This run uses the IHP SG13G2 PDK with a modified .lib file. The gates' delay, capacitance and power values were changed, so the results differ from those of the original IHP SG13G2. The other PDK files (.lef, .gds, wire RC) are unchanged.

**src/rtl/router_east_sched.sv**
```systemverilog
// router_east_sched: programmable routing-mode schedule with per-entry transfer
// counts and a round-robin source grant for the east-edge mesh router.
module router_east_sched #(
  parameter int         DATA_WIDTH  = 16,
  parameter int         NUM_ENTRIES = 8,
  parameter int         CNT_WIDTH   = 8,
  parameter logic [3:0] IDLE_MODE   = 4'd4
) (
  input  logic                           clk,
  input  logic                           rst,
  input  logic                           cfg_we,
  input  logic [$clog2(NUM_ENTRIES)-1:0] cfg_addr,
  input  logic [3:0]                     cfg_mode,
  input  logic [CNT_WIDTH-1:0]           cfg_count,
  input  logic [$clog2(NUM_ENTRIES):0]   cfg_len,
  input  logic                           start,
  input  logic [3:0]                     req_i,
  output logic [3:0]                     gnt_o,
  output logic                           xfer_o,
  output logic [3:0]                     router_mode_o,
  output logic                           busy_o,
  output logic                           done_o,
  output logic                           cfg_err_o
);
  localparam int            AW       = $clog2(NUM_ENTRIES);
  localparam int            LW       = AW + 1;
  localparam logic [LW-1:0] LEN_MAX  = LW'(NUM_ENTRIES);
  localparam logic [3:0]    MODE_MAX = 4'd10;

  if ((NUM_ENTRIES < 2) || ((NUM_ENTRIES & (NUM_ENTRIES - 1)) != 0) || (DATA_WIDTH < 1))
  begin : g_param_check
    $error("router_east_sched: NUM_ENTRIES must be a power of two >= 2");
  end

  typedef enum logic [1:0] {
    S_IDLE = 2'd0,
    S_RUN  = 2'd1,
    S_DONE = 2'd2
  } state_e;

  state_e               state_r, state_nxt_s;
  logic [3:0]           mode_tbl_r  [NUM_ENTRIES];
  logic [CNT_WIDTH-1:0] count_tbl_r [NUM_ENTRIES];
  logic [LW-1:0]        len_r, len_nxt_s;
  logic [AW-1:0]        idx_r, idx_nxt_s, idx_inc_s;
  logic [CNT_WIDTH-1:0] remaining_r, remaining_nxt_s, rem_after_s;
  logic [1:0]           rr_ptr_r, rr_ptr_nxt_s;
  logic [3:0]           mode_out_r, mode_out_nxt_s;
  logic                 cfg_err_r, cfg_err_nxt_s;
  logic                 busy_r, busy_nxt_s;
  logic                 done_r, done_nxt_s;
  logic                 wr_ok_s, wr_bad_s, run_ok_s, grant_s, last_entry_s;
  logic [3:0]           first_mode_s, gnt_s;
  logic [CNT_WIDTH-1:0] first_count_s;

  assign wr_ok_s   = cfg_we && (state_r == S_IDLE) && (cfg_mode <= MODE_MAX);
  assign wr_bad_s  = cfg_we && !wr_ok_s;
  assign run_ok_s  = (state_r == S_RUN) && (remaining_r != {CNT_WIDTH{1'b0}});
  assign idx_inc_s = idx_r + {{(AW-1){1'b0}}, 1'b1};
  assign last_entry_s = ({1'b0, idx_r} == (len_r - {{AW{1'b0}}, 1'b1}));

  // A write in the same cycle as start must be visible to the first entry load.
  assign first_mode_s  = (wr_ok_s && (cfg_addr == {AW{1'b0}})) ? cfg_mode  : mode_tbl_r[0];
  assign first_count_s = (wr_ok_s && (cfg_addr == {AW{1'b0}})) ? cfg_count : count_tbl_r[0];

  // Schedule table: cleared on reset, written only by legal idle-state writes.
  always_ff @(posedge clk) begin
    if (rst) begin
      for (int i = 0; i < NUM_ENTRIES; i++) begin
        mode_tbl_r[i]  <= 4'd0;
        count_tbl_r[i] <= {CNT_WIDTH{1'b0}};
      end
    end else if (wr_ok_s) begin
      mode_tbl_r[cfg_addr]  <= cfg_mode;
      count_tbl_r[cfg_addr] <= cfg_count;
    end else begin
      mode_tbl_r  <= mode_tbl_r;
      count_tbl_r <= count_tbl_r;
    end
  end

  // Round-robin pick starting at rr_ptr, only while the entry has transfers left.
  always_comb begin
    logic [1:0] pos;
    logic       found;
    logic       take;
    gnt_s        = 4'b0000;
    rr_ptr_nxt_s = rr_ptr_r;
    pos          = rr_ptr_r;
    found        = 1'b0;
    take         = 1'b0;
    for (int k = 0; k < 4; k++) begin
      pos          = rr_ptr_r + k[1:0];
      take         = run_ok_s & ~found & req_i[pos];
      gnt_s[pos]   = take;
      rr_ptr_nxt_s = take ? (pos + 2'd1) : rr_ptr_nxt_s;
      found        = found | req_i[pos];
    end
  end

  assign grant_s = |gnt_s;

  // Schedule sequencing: entry loading, transfer accounting and state transitions.
  always_comb begin
    state_nxt_s     = state_r;
    len_nxt_s       = len_r;
    idx_nxt_s       = idx_r;
    remaining_nxt_s = remaining_r;
    mode_out_nxt_s  = mode_out_r;
    busy_nxt_s      = 1'b0;
    done_nxt_s      = 1'b0;
    cfg_err_nxt_s   = cfg_err_r | wr_bad_s;
    rem_after_s     = remaining_r - {{(CNT_WIDTH-1){1'b0}}, grant_s};
    case (state_r)
      S_IDLE: begin
        if (start) begin
          cfg_err_nxt_s = 1'b0;
          idx_nxt_s     = {AW{1'b0}};
          len_nxt_s     = (cfg_len > LEN_MAX) ? LEN_MAX : cfg_len;
          if (cfg_len == {LW{1'b0}}) begin
            state_nxt_s    = S_DONE;
            done_nxt_s     = 1'b1;
            mode_out_nxt_s = IDLE_MODE;
          end else begin
            state_nxt_s     = S_RUN;
            busy_nxt_s      = 1'b1;
            mode_out_nxt_s  = first_mode_s;
            remaining_nxt_s = first_count_s;
          end
        end else begin
          state_nxt_s = S_IDLE;
        end
      end
      S_RUN: begin
        // Entry ends when nothing is left, including entries loaded with count 0.
        if (rem_after_s == {CNT_WIDTH{1'b0}}) begin
          remaining_nxt_s = {CNT_WIDTH{1'b0}};
          if (last_entry_s) begin
            state_nxt_s    = S_DONE;
            done_nxt_s     = 1'b1;
            mode_out_nxt_s = IDLE_MODE;
          end else begin
            state_nxt_s     = S_RUN;
            busy_nxt_s      = 1'b1;
            idx_nxt_s       = idx_inc_s;
            mode_out_nxt_s  = mode_tbl_r[idx_inc_s];
            remaining_nxt_s = count_tbl_r[idx_inc_s];
          end
        end else begin
          state_nxt_s     = S_RUN;
          busy_nxt_s      = 1'b1;
          remaining_nxt_s = rem_after_s;
        end
      end
      S_DONE: begin
        state_nxt_s    = S_IDLE;
        mode_out_nxt_s = IDLE_MODE;
      end
      default: begin
        state_nxt_s    = S_IDLE;
        mode_out_nxt_s = IDLE_MODE;
      end
    endcase
  end

  // Control state and registered outputs.
  always_ff @(posedge clk) begin
    if (rst) begin
      state_r     <= S_IDLE;
      len_r       <= {LW{1'b0}};
      idx_r       <= {AW{1'b0}};
      remaining_r <= {CNT_WIDTH{1'b0}};
      rr_ptr_r    <= 2'd0;
      mode_out_r  <= IDLE_MODE;
      cfg_err_r   <= 1'b0;
      busy_r      <= 1'b0;
      done_r      <= 1'b0;
    end else begin
      state_r     <= state_nxt_s;
      len_r       <= len_nxt_s;
      idx_r       <= idx_nxt_s;
      remaining_r <= remaining_nxt_s;
      rr_ptr_r    <= rr_ptr_nxt_s;
      mode_out_r  <= mode_out_nxt_s;
      cfg_err_r   <= cfg_err_nxt_s;
      busy_r      <= busy_nxt_s;
      done_r      <= done_nxt_s;
    end
  end

  assign gnt_o         = gnt_s;
  assign xfer_o        = grant_s;
  assign router_mode_o = mode_out_r;
  assign busy_o        = busy_r;
  assign done_o        = done_r;
  assign cfg_err_o     = cfg_err_r;

endmodule

```
**config.mk**
```make
export PLATFORM = ihp-sg13g2
export DESIGN_NAME = router_east_sched
export DESIGN_NICKNAME = d
export VERILOG_FILES = /design/src/rtl/router_east_sched.sv
export SDC_FILE = /design/constraint.sdc
export NUM_CORES = 1
export LEC_CHECK = 0
export BUFFER_PORTS_ARGS = -buffer_cell sg13g2_buf_2
export CAP_MARGIN = 10
export CORE_MARGIN = 24
export CORE_UTILIZATION = 55
export DETAILED_ROUTE_END_ITERATION = 10
export HOLD_SLACK_MARGIN = 0.08
export LIB_FILES = /design/modified/sg13g2_stdcell_typ_1p20V_25C.lib
export PLACE_DENSITY = 0.78
export SYNTH_ARGS = -nofsm -noshare
export SYNTH_HDL_FRONTEND = slang
export SYNTH_SLANG_ARGS = --single-unit
```
**constraint.sdc**
```tcl
create_clock -name clk -period 2 [get_ports clk]
set_input_delay 0.6 -clock clk [delete_from_list [all_inputs] [get_ports clk]]
set_output_delay 0.6 -clock clk [all_outputs]
set_load 0.01 [all_outputs]
```
**ihp-sg13g2_excerpts/config.mk**
```make
# Excerpt of ihp-sg13g2/config.mk
# The design's config.mk overrides what is set with ?=.
export DONT_USE_CELLS += \
sg13g2_lgcp_1 \
sg13g2_sighold \
sg13g2_slgcp_1 \
sg13g2_dfrbp_2
export IO_PLACER_V ?= Metal2
export IO_PLACER_H ?= Metal3
export MIN_ROUTING_LAYER    ?= Metal2
export MAX_ROUTING_LAYER    ?= Metal5
```
**ihp-sg13g2_excerpts/tech.lef**
```lef
# Excerpt of ihp-sg13g2/lef/sg13g2_tech.lef
LAYER Metal2
  TYPE ROUTING ;
  DIRECTION VERTICAL ;
  PITCH 0.48 ;
  WIDTH 0.20 ;
END Metal2
LAYER Metal3
  TYPE ROUTING ;
  DIRECTION HORIZONTAL ;
  PITCH 0.42 ;
  WIDTH 0.20 ;
END Metal3
LAYER Metal4
  TYPE ROUTING ;
  DIRECTION VERTICAL ;
  PITCH 0.48 ;
  WIDTH 0.20 ;
END Metal4
LAYER Metal5
  TYPE ROUTING ;
  DIRECTION HORIZONTAL ;
  PITCH 0.42 ;
  WIDTH 0.20 ;
END Metal5
# Excerpt of ihp-sg13g2/lef/sg13g2_stdcell.lef
SITE CoreSite
  CLASS CORE ;
  SIZE 0.48 BY 3.78 ;
END CoreSite
```
**ihp-sg13g2_excerpts/setRC.tcl**
```tcl
# Excerpt of ihp-sg13g2/setRC.tcl
# Resistance in kohm and capacitance in pF, per um of wire. Final timing uses extracted values instead.
set_layer_rc -layer Metal2 -resistance 2.53519E-03 -capacitance 1.69121E-04
set_layer_rc -layer Metal3 -resistance 1.54329E-03 -capacitance 1.82832E-04
set_layer_rc -layer Metal4 -resistance 6.31424E-04 -capacitance 1.66454E-04
set_layer_rc -layer Metal5 -resistance 6.84051E-04 -capacitance 8.57431E-05
set_wire_rc -signal -resistance 2.07259E-03 -capacitance 1.73072E-04
set_wire_rc -clock -resistance 2.48603E-03 -capacitance 1.44812E-04
```
**ihp-sg13g2_excerpts/modified/cells.lib**
```liberty
/* modified .lib (not the original values) */
/* An excerpt, not the whole library; the values are the modified ones that the flow read. Cells:
   for some kinds of gate, the type with the most total area after synthesis. It also covers part of
   the worst setup path after synthesis. Delay tables are given for some arcs of that path, cut to
   the rows and columns near its slews and loads. Where several tables fit an arc's edges, the
   slowest sets its delay; tables that set no delay on this path are left out. The other tables are
   samples, cut to their first index points. Everything else is left out. */
/* /design/modified/sg13g2_stdcell_typ_1p20V_25C.lib (modified) */
library (sg13g2_stdcell_typ_1p20V_25C) {
  delay_model : table_lookup;
  capacitive_load_unit (1,pf);
  leakage_power_unit : "1pW";
  time_unit : "1ns";
  voltage_unit : "1V";
  nom_voltage : 1.2;
  power_lut_template (POWER_7x7ds1) {
    variable_1 : input_transition_time;
    variable_2 : total_output_net_capacitance;
  }
  lu_table_template (TIMING_DELAY_7x7ds1) {
    variable_1 : input_net_transition;
    variable_2 : total_output_net_capacitance;
  }
  power_lut_template (passive_POWER_7x1ds1) {
    variable_1 : input_transition_time;
  }
  cell (sg13g2_a21oi_1) {
    area : 9.072;
    cell_leakage_power : 72.1205;
    pin (Y) {
      direction : "output";
      function : "!((A1*A2)+B1)";
      timing () {
        related_pin : "A2";
        timing_sense : negative_unate;
        timing_type : combinational;
        cell_rise (TIMING_DELAY_7x7ds1) {
          index_1 ("0.0186, 0.0966");
          index_2 ("0.001, 0.0234, 0.039");
          values ( \
            "0.085715, 0.290864, 0.431805", \
            "0.129674, 0.342634, 0.483795" \
          );
        }
      }
      internal_power () {
        related_pin : "B1";
        rise_power (POWER_7x7ds1) {
          index_1 ("0.0186, 0.0966, 0.174");
          index_2 ("0.001, 0.0234, 0.039");
          values ( \
            "0.00257959, 0.00309428, 0.0030468", \
            "0.00251122, 0.00280801, 0.00286326", \
            "0.00268836, 0.00271996, 0.0027884" \
          );
        }
      }
    }
    pin (A1) {
      direction : "input";
      capacitance : 0.002381;
    }
    pin (A2) {
      direction : "input";
      capacitance : 0.0024091;
    }
    pin (B1) {
      direction : "input";
      capacitance : 0.00227385;
    }
  }
  cell (sg13g2_and2_1) {
    area : 9.072;
    cell_leakage_power : 49.5396;
    pin (X) {
      direction : "output";
      function : "(A*B)";
      timing () {
        related_pin : "A";
        timing_sense : positive_unate;
        timing_type : combinational;
        cell_rise (TIMING_DELAY_7x7ds1) {
          index_1 ("0.0186, 0.0966");
          index_2 ("0.001, 0.0234, 0.039");
          values ( \
            "0.0755791, 0.153993, 0.203815", \
            "0.112275, 0.191799, 0.241534" \
          );
        }
      }
    }
    pin (A) {
      direction : "input";
      capacitance : 0.00244086;
    }
    pin (B) {
      direction : "input";
      capacitance : 0.00243468;
    }
  }
  cell (sg13g2_buf_1) {
    area : 7.2576;
    cell_leakage_power : 58.468;
    pin (X) {
      direction : "output";
      function : "A";
    }
    pin (A) {
      direction : "input";
      capacitance : 0.00183335;
    }
  }
  cell (sg13g2_buf_2) {
    area : 9.072;
    pin (X) {
      direction : "output";
      function : "A";
      timing () {
        related_pin : "A";
        timing_sense : positive_unate;
        timing_type : combinational;
        cell_fall (TIMING_DELAY_7x7ds1) {
          index_1 ("0.0186, 0.0966");
          index_2 ("0.001, 0.0468");
          values ( \
            "0.0671525, 0.134825", \
            "0.107062, 0.176164" \
          );
        }
      }
    }
    pin (A) {
      direction : "input";
      capacitance : 0.0021216;
    }
  }
  cell (sg13g2_buf_8) {
    area : 23.5872;
    pin (X) {
      direction : "output";
      function : "A";
      timing () {
        related_pin : "A";
        timing_sense : positive_unate;
        timing_type : combinational;
        cell_rise (TIMING_DELAY_7x7ds1) {
          index_1 ("0.174, 0.3294, 0.6408");
          index_2 ("0.001, 0.1872");
          values ( \
            "0.130104, 0.213682", \
            "0.169228, 0.257716", \
            "0.223172, 0.322171" \
          );
        }
      }
    }
    pin (A) {
      direction : "input";
      capacitance : 0.00693828;
    }
  }
  cell (sg13g2_dfrbpq_1) {
    area : 48.9888;
    cell_leakage_power : 229.732;
    pin (Q) {
      direction : "output";
      function : "IQ";
      timing () {
        related_pin : "CLK";
        timing_sense : non_unate;
        timing_type : rising_edge;
        cell_rise (TIMING_DELAY_7x7ds1) {
          index_1 ("0.0186, 0.0966, 0.174");
          index_2 ("0.001, 0.0234");
          values ( \
            "0.211021, 0.299101", \
            "0.261742, 0.350598", \
            "0.296395, 0.385088" \
          );
        }
      }
    }
    pin (CLK) {
      direction : "input";
      capacitance : 0.00229883;
      internal_power () {
        rise_power (passive_POWER_7x1ds1) {
          index_1 ("0.0186, 0.0966, 0.174");
          values ( \
            "0.00773276, 0.00746235, 0.00748083" \
          );
        }
      }
    }
    pin (D) {
      direction : "input";
      capacitance : 0.00117828;
    }
    pin (RESET_B) {
      direction : "input";
      capacitance : 0.00422193;
    }
    ff (IQ,IQN) {
      clear : "RESET_B'";
      clocked_on : "CLK";
      next_state : "D";
    }
  }
  cell (sg13g2_inv_1) {
    area : 5.4432;
    cell_leakage_power : 47.2524;
    pin (Y) {
      direction : "output";
      function : "!(A)";
      timing () {
        related_pin : "A";
        timing_sense : negative_unate;
        timing_type : combinational;
        cell_rise (TIMING_DELAY_7x7ds1) {
          index_1 ("0.0186, 0.0966, 0.174");
          index_2 ("0.001, 0.0234, 0.039");
          values ( \
            "0.0345487, 0.142627, 0.21527", \
            "0.0669201, 0.213997, 0.289535", \
            "0.0830916, 0.27053, 0.354878" \
          );
        }
      }
    }
    pin (A) {
      direction : "input";
      capacitance : 0.00232263;
    }
  }
  cell (sg13g2_mux2_1) {
    area : 18.144;
    pin (X) {
      direction : "output";
      function : "(!S*A0)+(S*A1)";
      timing () {
        related_pin : "S";
        timing_sense : negative_unate;
        timing_type : combinational;
        when : "(A0 * !A1)";
        cell_fall (TIMING_DELAY_7x7ds1) {
          index_1 ("0.0186, 0.0966");
          index_2 ("0.001, 0.0234");
          values ( \
            "0.156626, 0.231293", \
            "0.194351, 0.268937" \
          );
        }
      }
    }
    pin (A0) {
      direction : "input";
      capacitance : 0.00250249;
    }
    pin (A1) {
      direction : "input";
      capacitance : 0.00259615;
    }
    pin (S) {
      direction : "input";
      capacitance : 0.00454528;
    }
  }
  cell (sg13g2_mux4_1) {
    area : 38.1024;
    cell_leakage_power : 232.488;
    pin (X) {
      direction : "output";
      function : "(A0*(!S0*!S1))+(A1*(S0*!S1))+(A2*(!S0*S1))+(A3*(S0*S1))";
    }
    pin (A0) {
      direction : "input";
      capacitance : 0.00250416;
    }
    pin (A1) {
      direction : "input";
      capacitance : 0.00248377;
    }
    pin (A2) {
      direction : "input";
      capacitance : 0.00250295;
    }
    pin (A3) {
      direction : "input";
      capacitance : 0.00255853;
    }
    pin (S0) {
      direction : "input";
      capacitance : 0.0074239;
    }
    pin (S1) {
      direction : "input";
      capacitance : 0.00451624;
    }
  }
  cell (sg13g2_nand2_1) {
    area : 7.2576;
    cell_leakage_power : 33.3107;
    pin (Y) {
      direction : "output";
      function : "!(A*B)";
      timing () {
        related_pin : "A";
        timing_sense : negative_unate;
        timing_type : combinational;
        cell_rise (TIMING_DELAY_7x7ds1) {
          index_1 ("0.0186, 0.0966, 0.174");
          index_2 ("0.001, 0.0234");
          values ( \
            "0.0388478, 0.148531", \
            "0.0747366, 0.221467", \
            "0.0926466, 0.279257" \
          );
        }
      }
      internal_power () {
        related_pin : "B";
        rise_power (POWER_7x7ds1) {
          index_1 ("0.0186, 0.0966");
          index_2 ("0.001, 0.0234");
          values ( \
            "0.00182224, 0.00196007", \
            "0.00167973, 0.0018329" \
          );
        }
      }
    }
    pin (A) {
      direction : "input";
      capacitance : 0.00277049;
    }
    pin (B) {
      direction : "input";
      capacitance : 0.002859;
    }
  }
  cell (sg13g2_nor2b_1) {
    area : 9.072;
    cell_leakage_power : 63.8264;
    pin (Y) {
      direction : "output";
      function : "!(A+!B_N)";
      timing () {
        related_pin : "A";
        timing_sense : negative_unate;
        timing_type : combinational;
        cell_fall (TIMING_DELAY_7x7ds1) {
          index_1 ("0.0966, 0.174");
          index_2 ("0.001, 0.0234");
          values ( \
            "0.0504027, 0.140152", \
            "0.0637431, 0.180356" \
          );
        }
      }
    }
    pin (A) {
      direction : "input";
      capacitance : 0.00280654;
    }
    pin (B_N) {
      direction : "input";
      capacitance : 0.00217529;
    }
  }
  cell (sg13g2_nor3_1) {
    area : 9.072;
    pin (Y) {
      direction : "output";
      function : "!(A+B+C)";
      timing () {
        related_pin : "B";
        timing_sense : negative_unate;
        timing_type : combinational;
        cell_fall (TIMING_DELAY_7x7ds1) {
          index_1 ("0.0966, 0.174, 0.3294");
          index_2 ("0.001, 0.0234, 0.039");
          values ( \
            "0.0649705, 0.144396, 0.18629", \
            "0.0835216, 0.185685, 0.234753", \
            "0.108196, 0.247875, 0.310504" \
          );
        }
      }
    }
    pin (A) {
      direction : "input";
      capacitance : 0.00289054;
    }
    pin (B) {
      direction : "input";
      capacitance : 0.00290137;
    }
    pin (C) {
      direction : "input";
      capacitance : 0.00278281;
    }
  }
  cell (sg13g2_nor4_2) {
    area : 21.7728;
    pin (Y) {
      direction : "output";
      function : "!(A+B+C+D)";
      timing () {
        related_pin : "B";
        timing_sense : negative_unate;
        timing_type : combinational;
        cell_rise (TIMING_DELAY_7x7ds1) {
          index_1 ("0.0186, 0.0966");
          index_2 ("0.001, 0.0468");
          values ( \
            "0.12449, 0.446015", \
            "0.154173, 0.477252" \
          );
        }
      }
    }
    pin (A) {
      direction : "input";
      capacitance : 0.00552852;
    }
    pin (B) {
      direction : "input";
      capacitance : 0.00548847;
    }
    pin (C) {
      direction : "input";
      capacitance : 0.00544518;
    }
    pin (D) {
      direction : "input";
      capacitance : 0.00531261;
    }
  }
  cell (sg13g2_o21ai_1) {
    area : 9.072;
    cell_leakage_power : 79.7832;
    pin (Y) {
      direction : "output";
      function : "!((A1+A2)*B1)";
      timing () {
        related_pin : "A1";
        timing_sense : negative_unate;
        timing_type : combinational;
        cell_rise (TIMING_DELAY_7x7ds1) {
          index_1 ("0.0186, 0.0966, 0.174");
          index_2 ("0.001, 0.0234, 0.039");
          values ( \
            "0.098257, 0.328732, 0.486546", \
            "0.140162, 0.376367, 0.534598", \
            "0.167409, 0.417135, 0.575945" \
          );
        }
      }
    }
    pin (A1) {
      direction : "input";
      capacitance : 0.00316926;
    }
    pin (A2) {
      direction : "input";
      capacitance : 0.00314016;
    }
    pin (B1) {
      direction : "input";
      capacitance : 0.00301705;
    }
  }
  cell (sg13g2_or4_1) {
    area : 14.5152;
    cell_leakage_power : 80.6709;
    pin (X) {
      direction : "output";
      function : "(A+B+C+D)";
      timing () {
        related_pin : "A";
        timing_sense : positive_unate;
        timing_type : combinational;
        cell_rise (TIMING_DELAY_7x7ds1) {
          index_1 ("0.0186, 0.0966");
          index_2 ("0.001, 0.0234");
          values ( \
            "0.10065, 0.204415", \
            "0.164839, 0.268376" \
          );
        }
      }
    }
    pin (A) {
      direction : "input";
      capacitance : 0.00227731;
    }
    pin (B) {
      direction : "input";
      capacitance : 0.00219749;
    }
    pin (C) {
      direction : "input";
      capacitance : 0.00216866;
    }
    pin (D) {
      direction : "input";
      capacitance : 0.00209642;
    }
  }
  cell (sg13g2_tiehi) {
    area : 7.2576;
    cell_leakage_power : 22.0651;
    pin (L_HI) {
      direction : "output";
      function : "1";
    }
  }
  cell (sg13g2_xnor2_1) {
    area : 14.5152;
    cell_leakage_power : 74.0115;
    pin (Y) {
      direction : "output";
      function : "!(A^B)";
      timing () {
        related_pin : "A";
        timing_sense : non_unate;
        timing_type : combinational;
        cell_rise (TIMING_DELAY_7x7ds1) {
          index_1 ("0.0186, 0.0966");
          index_2 ("0.001, 0.0234, 0.039");
          values ( \
            "0.0864898, 0.2964, 0.439392", \
            "0.130281, 0.347547, 0.491118" \
          );
        }
      }
    }
    pin (A) {
      direction : "input";
      capacitance : 0.004385;
    }
    pin (B) {
      direction : "input";
      capacitance : 0.00396888;
    }
  }
}
```
Results with the modified .lib:
* After elaboration in Yosys (flattened, before gate mapping)
Cells that the tools add are included.
Cells by class: add/subtract/negate cells 9, multipliers 0, divide/modulo/power cells 0, order comparisons 13, equal/unequal tests 6, shifts and indexed selects 0, muxes and demuxes 69, bitwise logic cells 16, reductions and logical operators 23
Operators with widths (count):
- 64-bit bitwise mux | 1
- 8-bit two-way mux | 8
- 4-bit two-way mux | 9
- 32-bit bitwise mux | 1
- 8-bit binary-select mux with 3-bit select | 1
- 8-bit demux with 3-bit select | 1
- 1-bit two-way mux | 18
- 2-bit two-way mux | 8
- 8-bit one-hot mux with 2 select lines | 1
- 4-bit binary-select mux with 3-bit select | 1
- 4-bit bitwise mux | 3
- 4-bit demux with 3-bit select | 1
- 2-bit by 3-bit < comparator with 1-bit output (second input constant) | 4
- 1-bit logical AND | 10
- 3-bit two-way mux | 3
- 2-bit by 1-bit adder with 2-bit output (second input constant) | 4
- 1-bit binary-select mux with 2-bit select | 4
- 1-bit demux with 2-bit select | 4
- 2-bit by 1-bit >= comparator with 1-bit output (second input constant) | 4
- 4-bit >= comparator (second input constant) | 2
- 8-bit logical NOT | 1
- 3-bit inverter with 4-bit output | 2
- 4-bit one-hot mux with 2 select lines | 1
- 8-bit nonzero test | 1
- other kinds (28) | 43
Word-level totals: bits in registers 122, bits in latches 0, bits in writable memories 0, memory bits (read-only) 0, output and inout bits 12, logic and storage cells 161, memories kept 0

* Logic depth before layout (Yosys ltp)
depth in word-level cells 14, mapped depth 10

* Worst setup path after synthesis
No wires, ideal clock.
path kind input to register, start point input cfg_mode[0], end point register mode_out_r[3] (netlist: router_mode_o[3]), arrival 1.927 ns, required time 1.825 ns, setup slack -0.101 ns, stages 8, path buffers 2, cell sequence buf_2 -> a21oi_1 -> nor2b_1 -> nor4_2 -> buf_8 -> mux2_1 -> a221oi_1 -> nor3_1
Between the ends: word-level cells in the longest chain between the ends 7
Ends and longest elaborated chain:
- start: declaration | RTL line 13 | input logic [3:0] cfg_mode,
- 4-bit less-or-equal comparator | RTL line 56 | assign wr_ok_s = cfg_we && (state_r == S_IDLE) && (cfg_mode <= MODE_MAX);
- 1-bit logical AND | RTL line 56
- 1-bit logical AND | RTL line 63 | assign first_mode_s = (wr_ok_s && (cfg_addr == {AW{1'b0}})) ? cfg_mode : mode_tbl_r[0];
- 4-bit two-way mux | RTL line 63
- 4-bit two-way mux | RTL line 120 | if (cfg_len == {LW{1'b0}}) begin
- 4-bit two-way mux | RTL line 116 | if (start) begin
- 4-bit one-hot mux with 2 select lines | RTL line 114 | case (state_r)
- end signal: assignment | RTL line 184 | mode_out_r <= mode_out_nxt_s;
- end: declaration | RTL line 48 | logic [3:0] mode_out_r, mode_out_nxt_s;
No other way between the ends. The select of a mux whose other input is x is not followed. A chain may end at the register's enable or synchronous reset.

* Final worst setup path
start point input req_i[0], end point output gnt_o[2]
Between the ends: word-level cells in the longest chain between the ends 8, elaborated cells between the ends (all ways) 24, classes of those cells mux (11); bitwise (13)
Ends and longest elaborated chain:
- start: declaration | RTL line 17 | input logic [3:0] req_i,
- 1-bit binary-select mux with 2-bit select | RTL line 94, 97
- 1-bit two-way mux (implied by the code) | RTL line 94, 97
- 1-bit inverter or 1-bit OR (tied branches) | RTL line 94, 97
- 1-bit AND, or another cell as far along | RTL line 94 | take = run_ok_s & ~found & req_i[pos];
- 1-bit AND or 1-bit inverter (tied branches) | RTL line 94
- 4-bit bitwise mux or 1-bit AND (tied branches) (2 in series) | RTL line 95, 94
- 4-bit bitwise mux * | RTL line 95 | gnt_s[pos] = take;
- end: declaration | RTL line 18 | output logic [3:0] gnt_o,
Mark *: on every way between the ends. The rest lies on a longest branch, timed or not. The select of a mux whose other input is x is not followed.

* Use of the excerpt's cells after synthesis
Instances and area:
- dfrbpq_1 | count 120, area of all instances 5878.7 um2
- nand2_1 | count 188, area of all instances 1364.4 um2
- a21oi_1 | count 115, area of all instances 1043.3 um2
- mux4_1 | count 25, area of all instances 952.6 um2
- mux2_1 | count 22, area of all instances 399.2 um2
- buf_1 | count 43, area of all instances 312.1 um2
- nor2b_1 | count 26, area of all instances 235.9 um2
- buf_2 | count 21, area of all instances 190.5 um2
- o21ai_1 | count 20, area of all instances 181.4 um2
- nor3_1 | count 13, area of all instances 117.9 um2
- nor4_2 | count 4, area of all instances 87.1 um2
- inv_1 | count 15, area of all instances 81.6 um2
- buf_8 | count 3, area of all instances 70.8 um2
- xnor2_1 | count 4, area of all instances 58.1 um2
- and2_1 | count 6, area of all instances 54.4 um2
- or4_1 | count 3, area of all instances 43.5 um2
- tiehi | count 1, area of all instances 7.3 um2
- other types (17) | count 108, area of all instances 1132.1 um2
- total | count 737, area of all instances 12210.8 um2

* Worst setup path after synthesis, arc by arc
No wires, ideal clock.
Launch: path kind input to register, arrival at the input port 0.6000 ns
Arc by arc:
- buf_2 | arc A to X, edge in and out fall to fall, slew at the input 0.0000 ns, fanout 9, load capacitance 0.0240 pF, arc delay 0.0915 ns
- a21oi_1 | arc A2 to Y, edge in and out fall to rise, slew at the input 0.0535 ns, fanout 2, load capacitance 0.0051 pF, arc delay 0.1432 ns
- nor2b_1 | arc A to Y, edge in and out rise to fall, slew at the input 0.1151 ns, fanout 2, load capacitance 0.0110 pF, arc delay 0.0966 ns
- nor4_2 | arc B to Y, edge in and out fall to rise, slew at the input 0.0684 ns, fanout 5, load capacitance 0.0254 pF, arc delay 0.3153 ns
- buf_8 | arc A to X, edge in and out rise to rise, slew at the input 0.3239 ns, fanout 10, load capacitance 0.0382 pF, arc delay 0.1855 ns
- mux2_1 | arc S to X, edge in and out rise to fall, slew at the input 0.0501 ns, fanout 2, load capacitance 0.0045 pF, arc delay 0.1834 ns
- a221oi_1 | arc A2 to Y, edge in and out fall to rise, slew at the input 0.0464 ns, fanout 1, load capacitance 0.0029 pF, arc delay 0.2283 ns
- nor3_1 | arc B to Y, edge in and out rise to fall, slew at the input 0.1680 ns, fanout 1, load capacitance 0.0012 pF, arc delay 0.0829 ns
End of the path: arrival 1.9268 ns, required time 1.8255 ns, setup slack -0.1013 ns

Results with the modified .lib:
==> impl_metrics.py <==
metrics = {
    "finish": {
        "antenna_cells": 0,
        "layout.nets": 1078,
        "drive_gt1_share_pct": 16.27,
        "area_growth_pct": 29.90,
    },
    "routing": {
        "wl_um": 27760,
        "drt_iter0_markers": 577,
        "antenna_left": 0,
        "dr.pass1.iters": 5,
        "viasPerCell": 6.102,
        "vias": 6450,
        "avgRoutedWirePerCell_um": 26.27,
        "drc": 0,
    },
    "sta": {
        "setup_viol": 5,
        "drv_fanout": 1,
        "report.final.slew_viol_count": 0,
        "fin_crit_ns": 2.116,
        "tns_ns": -0.2887,
        "period_share_pct": 105.8,
        "worst_pin_slew_ns": 0.3610,
        "fin_ws_ns": -0.1157,
        "finalClockSkew_ns": 0.004232,
        "slew_headroom_pct": 85.60,
        "fmax_mhz": 472.7,
        "timing_hold_violations_final": 0,
        "holdWs_ns": 0.4041,
        "rsz0062_at_grt": "true",
    },
    "yosys": {
        "synth_area_um2": 12210,
        "syn_avg_cell_area_um2": 16.57,
        "yosys-top-cells-area": "dfrbpq_1 48%, nand2_1 11%, a21oi_1 8.5%, mux4_1 7.8%, mux2_1 3.3%",
        "synth.most_common_cell": "nand2_1",
        "yosysTopAreaCell": "dfrbpq_1",
        "synth_cell_type_count": 34,
        "synth_flop_cell": "dfrbpq_1",
        "netlist.area_leader.share_pct": 48.14,
        "synth_common_cells": "188 x nand2_1, 120 x dfrbpq_1, 115 x a21oi_1",
        "synth_cells": 737,
        "synth_seq_cells": 120,
        "ys_seq_area_share_pct": 48.14,
        "yosysWarnings": 1,
    },
    "grt": {
        "antenna_found_initial": 0,
        "gr-usage-all-layers_pct": 9.356,
        "grt_max_degree": 17,
        "grt_pass1_vias": 6460,
        "grt-ovfl-total": 0,
        "grt_pass1_wl_um": 42710,
    },
    "floorplan": {
        "dieHeight_um": 197,
        "num_rows": 38,
        "initial_utilization_pct": 57.13,
        "core_um2": 21370,
        "io_pins": 39,
        "die_x_um": 197,
        "taps": 0,
        "dieArea_um2": 38810,
    },
    "pwr": {
        "powerDensity_nw_per_um2": 418.8,
        "leakage_nw": 197.8,
        "power.total_mw": 6.643,
        "ir_worst_vdd_mv": 5.737,
    },
    "clocking": {
        "cts_sinks": 120,
        "htree_levels": 5,
        "cts_inserted_buffers": 49,
        "cts_buffer_depth": 3,
        "worstSkewPairLatency_ns": 0.38,
        "clk_pin_slew_ns": 0.02,
        "cts_tree": "done",
        "cts_root_buf": "buf_8",
        "cts_hold_buffers": 0,
    },
    "worst_setup_path": {
        "path_buf_inv": 3,
        "critPathTopFamily": "buffers and inverters",
        "slowest_delay_ns": 0.19,
        "worstSetupPathDepth": 8,
        "crit_type": "input port to primary output",
        "cp-start-kind": "input port",
        "path_cells": "buf_2 > nand2b_1 > buf_1 > a21oi_2 > nor2_2 > o21ai_1 > nor2_1 > buf_2",
        "required_ns": 1.40,
        "arrival_ns": 1.52,
        "worstReg2RegStart": "rr_ptr_r[0]",
        "rr_worst_depth": 15,
        "cp_slowest_cell": "o21ai_1",
        "crit_start": "req_i[0]",
        "worstPathMaxFanout": 4,
        "worstSetupEndpointType": "primary output",
        "crit_path_frequent_cell": "buf_2",
    },
    "hold_path": {
        "hold_start": "router_mode_o[0]",
        "hold_path.class": "flop to flop",
        "hold_depth": 2,
    },
    "placed_design": {
        "gp_congestion": 0.5006,
        "dp_slack_ns": -0.2111,
        "place_hpwl_um": 19800,
        "numPortBuffers": 38,
    },
    "flow_run": {
        "drv_cap": 0,
    },
    "status": {
        "status": "finished with violations",
        "violations": "fanout limit, setup timing",
    },
}
[sequential cells by signal (all words and copies together), names as in the netlist]
register / count
router_mode_o: 4
mode_tbl_r: 32
busy_o: 1
idx_r: 3
rr_ptr_r: 2
remaining_r: 8
count_tbl_r: 64
cfg_err_o: 1
len_r: 4
state_r: 1
[metal layers]
| layer | vias to the layer above | global-route usage [%] | wire length [um] |
|---|---|---|---|
| Metal5 | - | 0 | 6 |
| Metal4 | 4 | 0.2613 | 1627 |
| Metal3 | 284 | 14.62 | 12130 |
| Metal2 | 3001 | 23.53 | 14000 |
| Metal1 | 3161 | - | - |
[through the flow]
stage                     util, %  cells  cell area [um2]
after global placement      64.47    952            13780
after CTS                   73.00   1037            15600
after detailed placement    64.47    952            13780
after floorplan                 -    856            13100
after global routing        74.21   1057            15860
final                       74.21   1057            15860
[worst min-delay path: stages (launching register included)]
cell and delay [ns]:
dfrbpq_1 0.23, nor2b_1 0.07, nor3_1 0.05
[cell type report]
type                            count  area (um2)
Multi-Input combinational cell    530        5723
Clock buffer                       49        1504
Fill cell                         895        5512
Sequential cell                   120        5900
Inverter                           15       92.53
Tie cell                          120       870.9
Timing Repair Buffer              215        1727
Clock inverter                      8       43.55
[kinds of logic after synthesis]
| logic type | Yosys count | share of synthesized area (%) |
|---|---|---|
| other | 1 | 0.05944 |
| buffers and inverters | 86 | 5.840 |
| xor gates and xnor gates | 6 | 0.7132 |
| AOI/OAI and AO/OA | 157 | 12.50 |
| and+or+nand+nor | 320 | 21.68 |
| muxes | 47 | 11.07 |
| DFF | 120 | 48.14 |
[final timing paths]
kind | slack, ns | to
worst max-delay path | -0.12 | gnt_o[2]
worst min-delay path | 0.40 | router_mode_o[0]
worst max register to register | -0.09 | rr_ptr_r[1]
worst min register to register | 0.40 | router_mode_o[0]
[power by group]
group          switching, mW  internal [mW]  total [mW]
logic                  0.311          0.277       0.588
clock network          0.835           2.85        3.68
registers             0.0346           2.34        2.37
[layout by cell type, fill, tap and decap left out, types with 6 or more instances in the layout]
master,netlist,routed
and2_1,6,6
nor4_2,4,6
buf_8,3,34
a21o_1,6,6
a21oi_1,115,108
nor3_1,13,12
dfrbpq_2,0,12
mux2_1,22,22
mux4_1,25,25
buf_2,21,75
tiehi,1,120
buf_1,43,137
nor2b_1,26,25
buf_16,0,16
nand2_1,188,184
nand3b_1,7,7
a221oi_1,12,12
dfrbpq_1,120,108
o21ai_1,20,20
nand2b_1,13,11
inv_1,15,21
nor2_1,32,28
a21oi_2,2,9
[repair_timing]
action / CTS / global route
gates resized for setup: 17 / 35
endpoints found under the setup margin: 8 / 31
pin swaps: 8 / 18
setup buffers: 28 / 22
gates cloned: 0 / 0
Note: power is estimated with default switching activity, not from simulation.
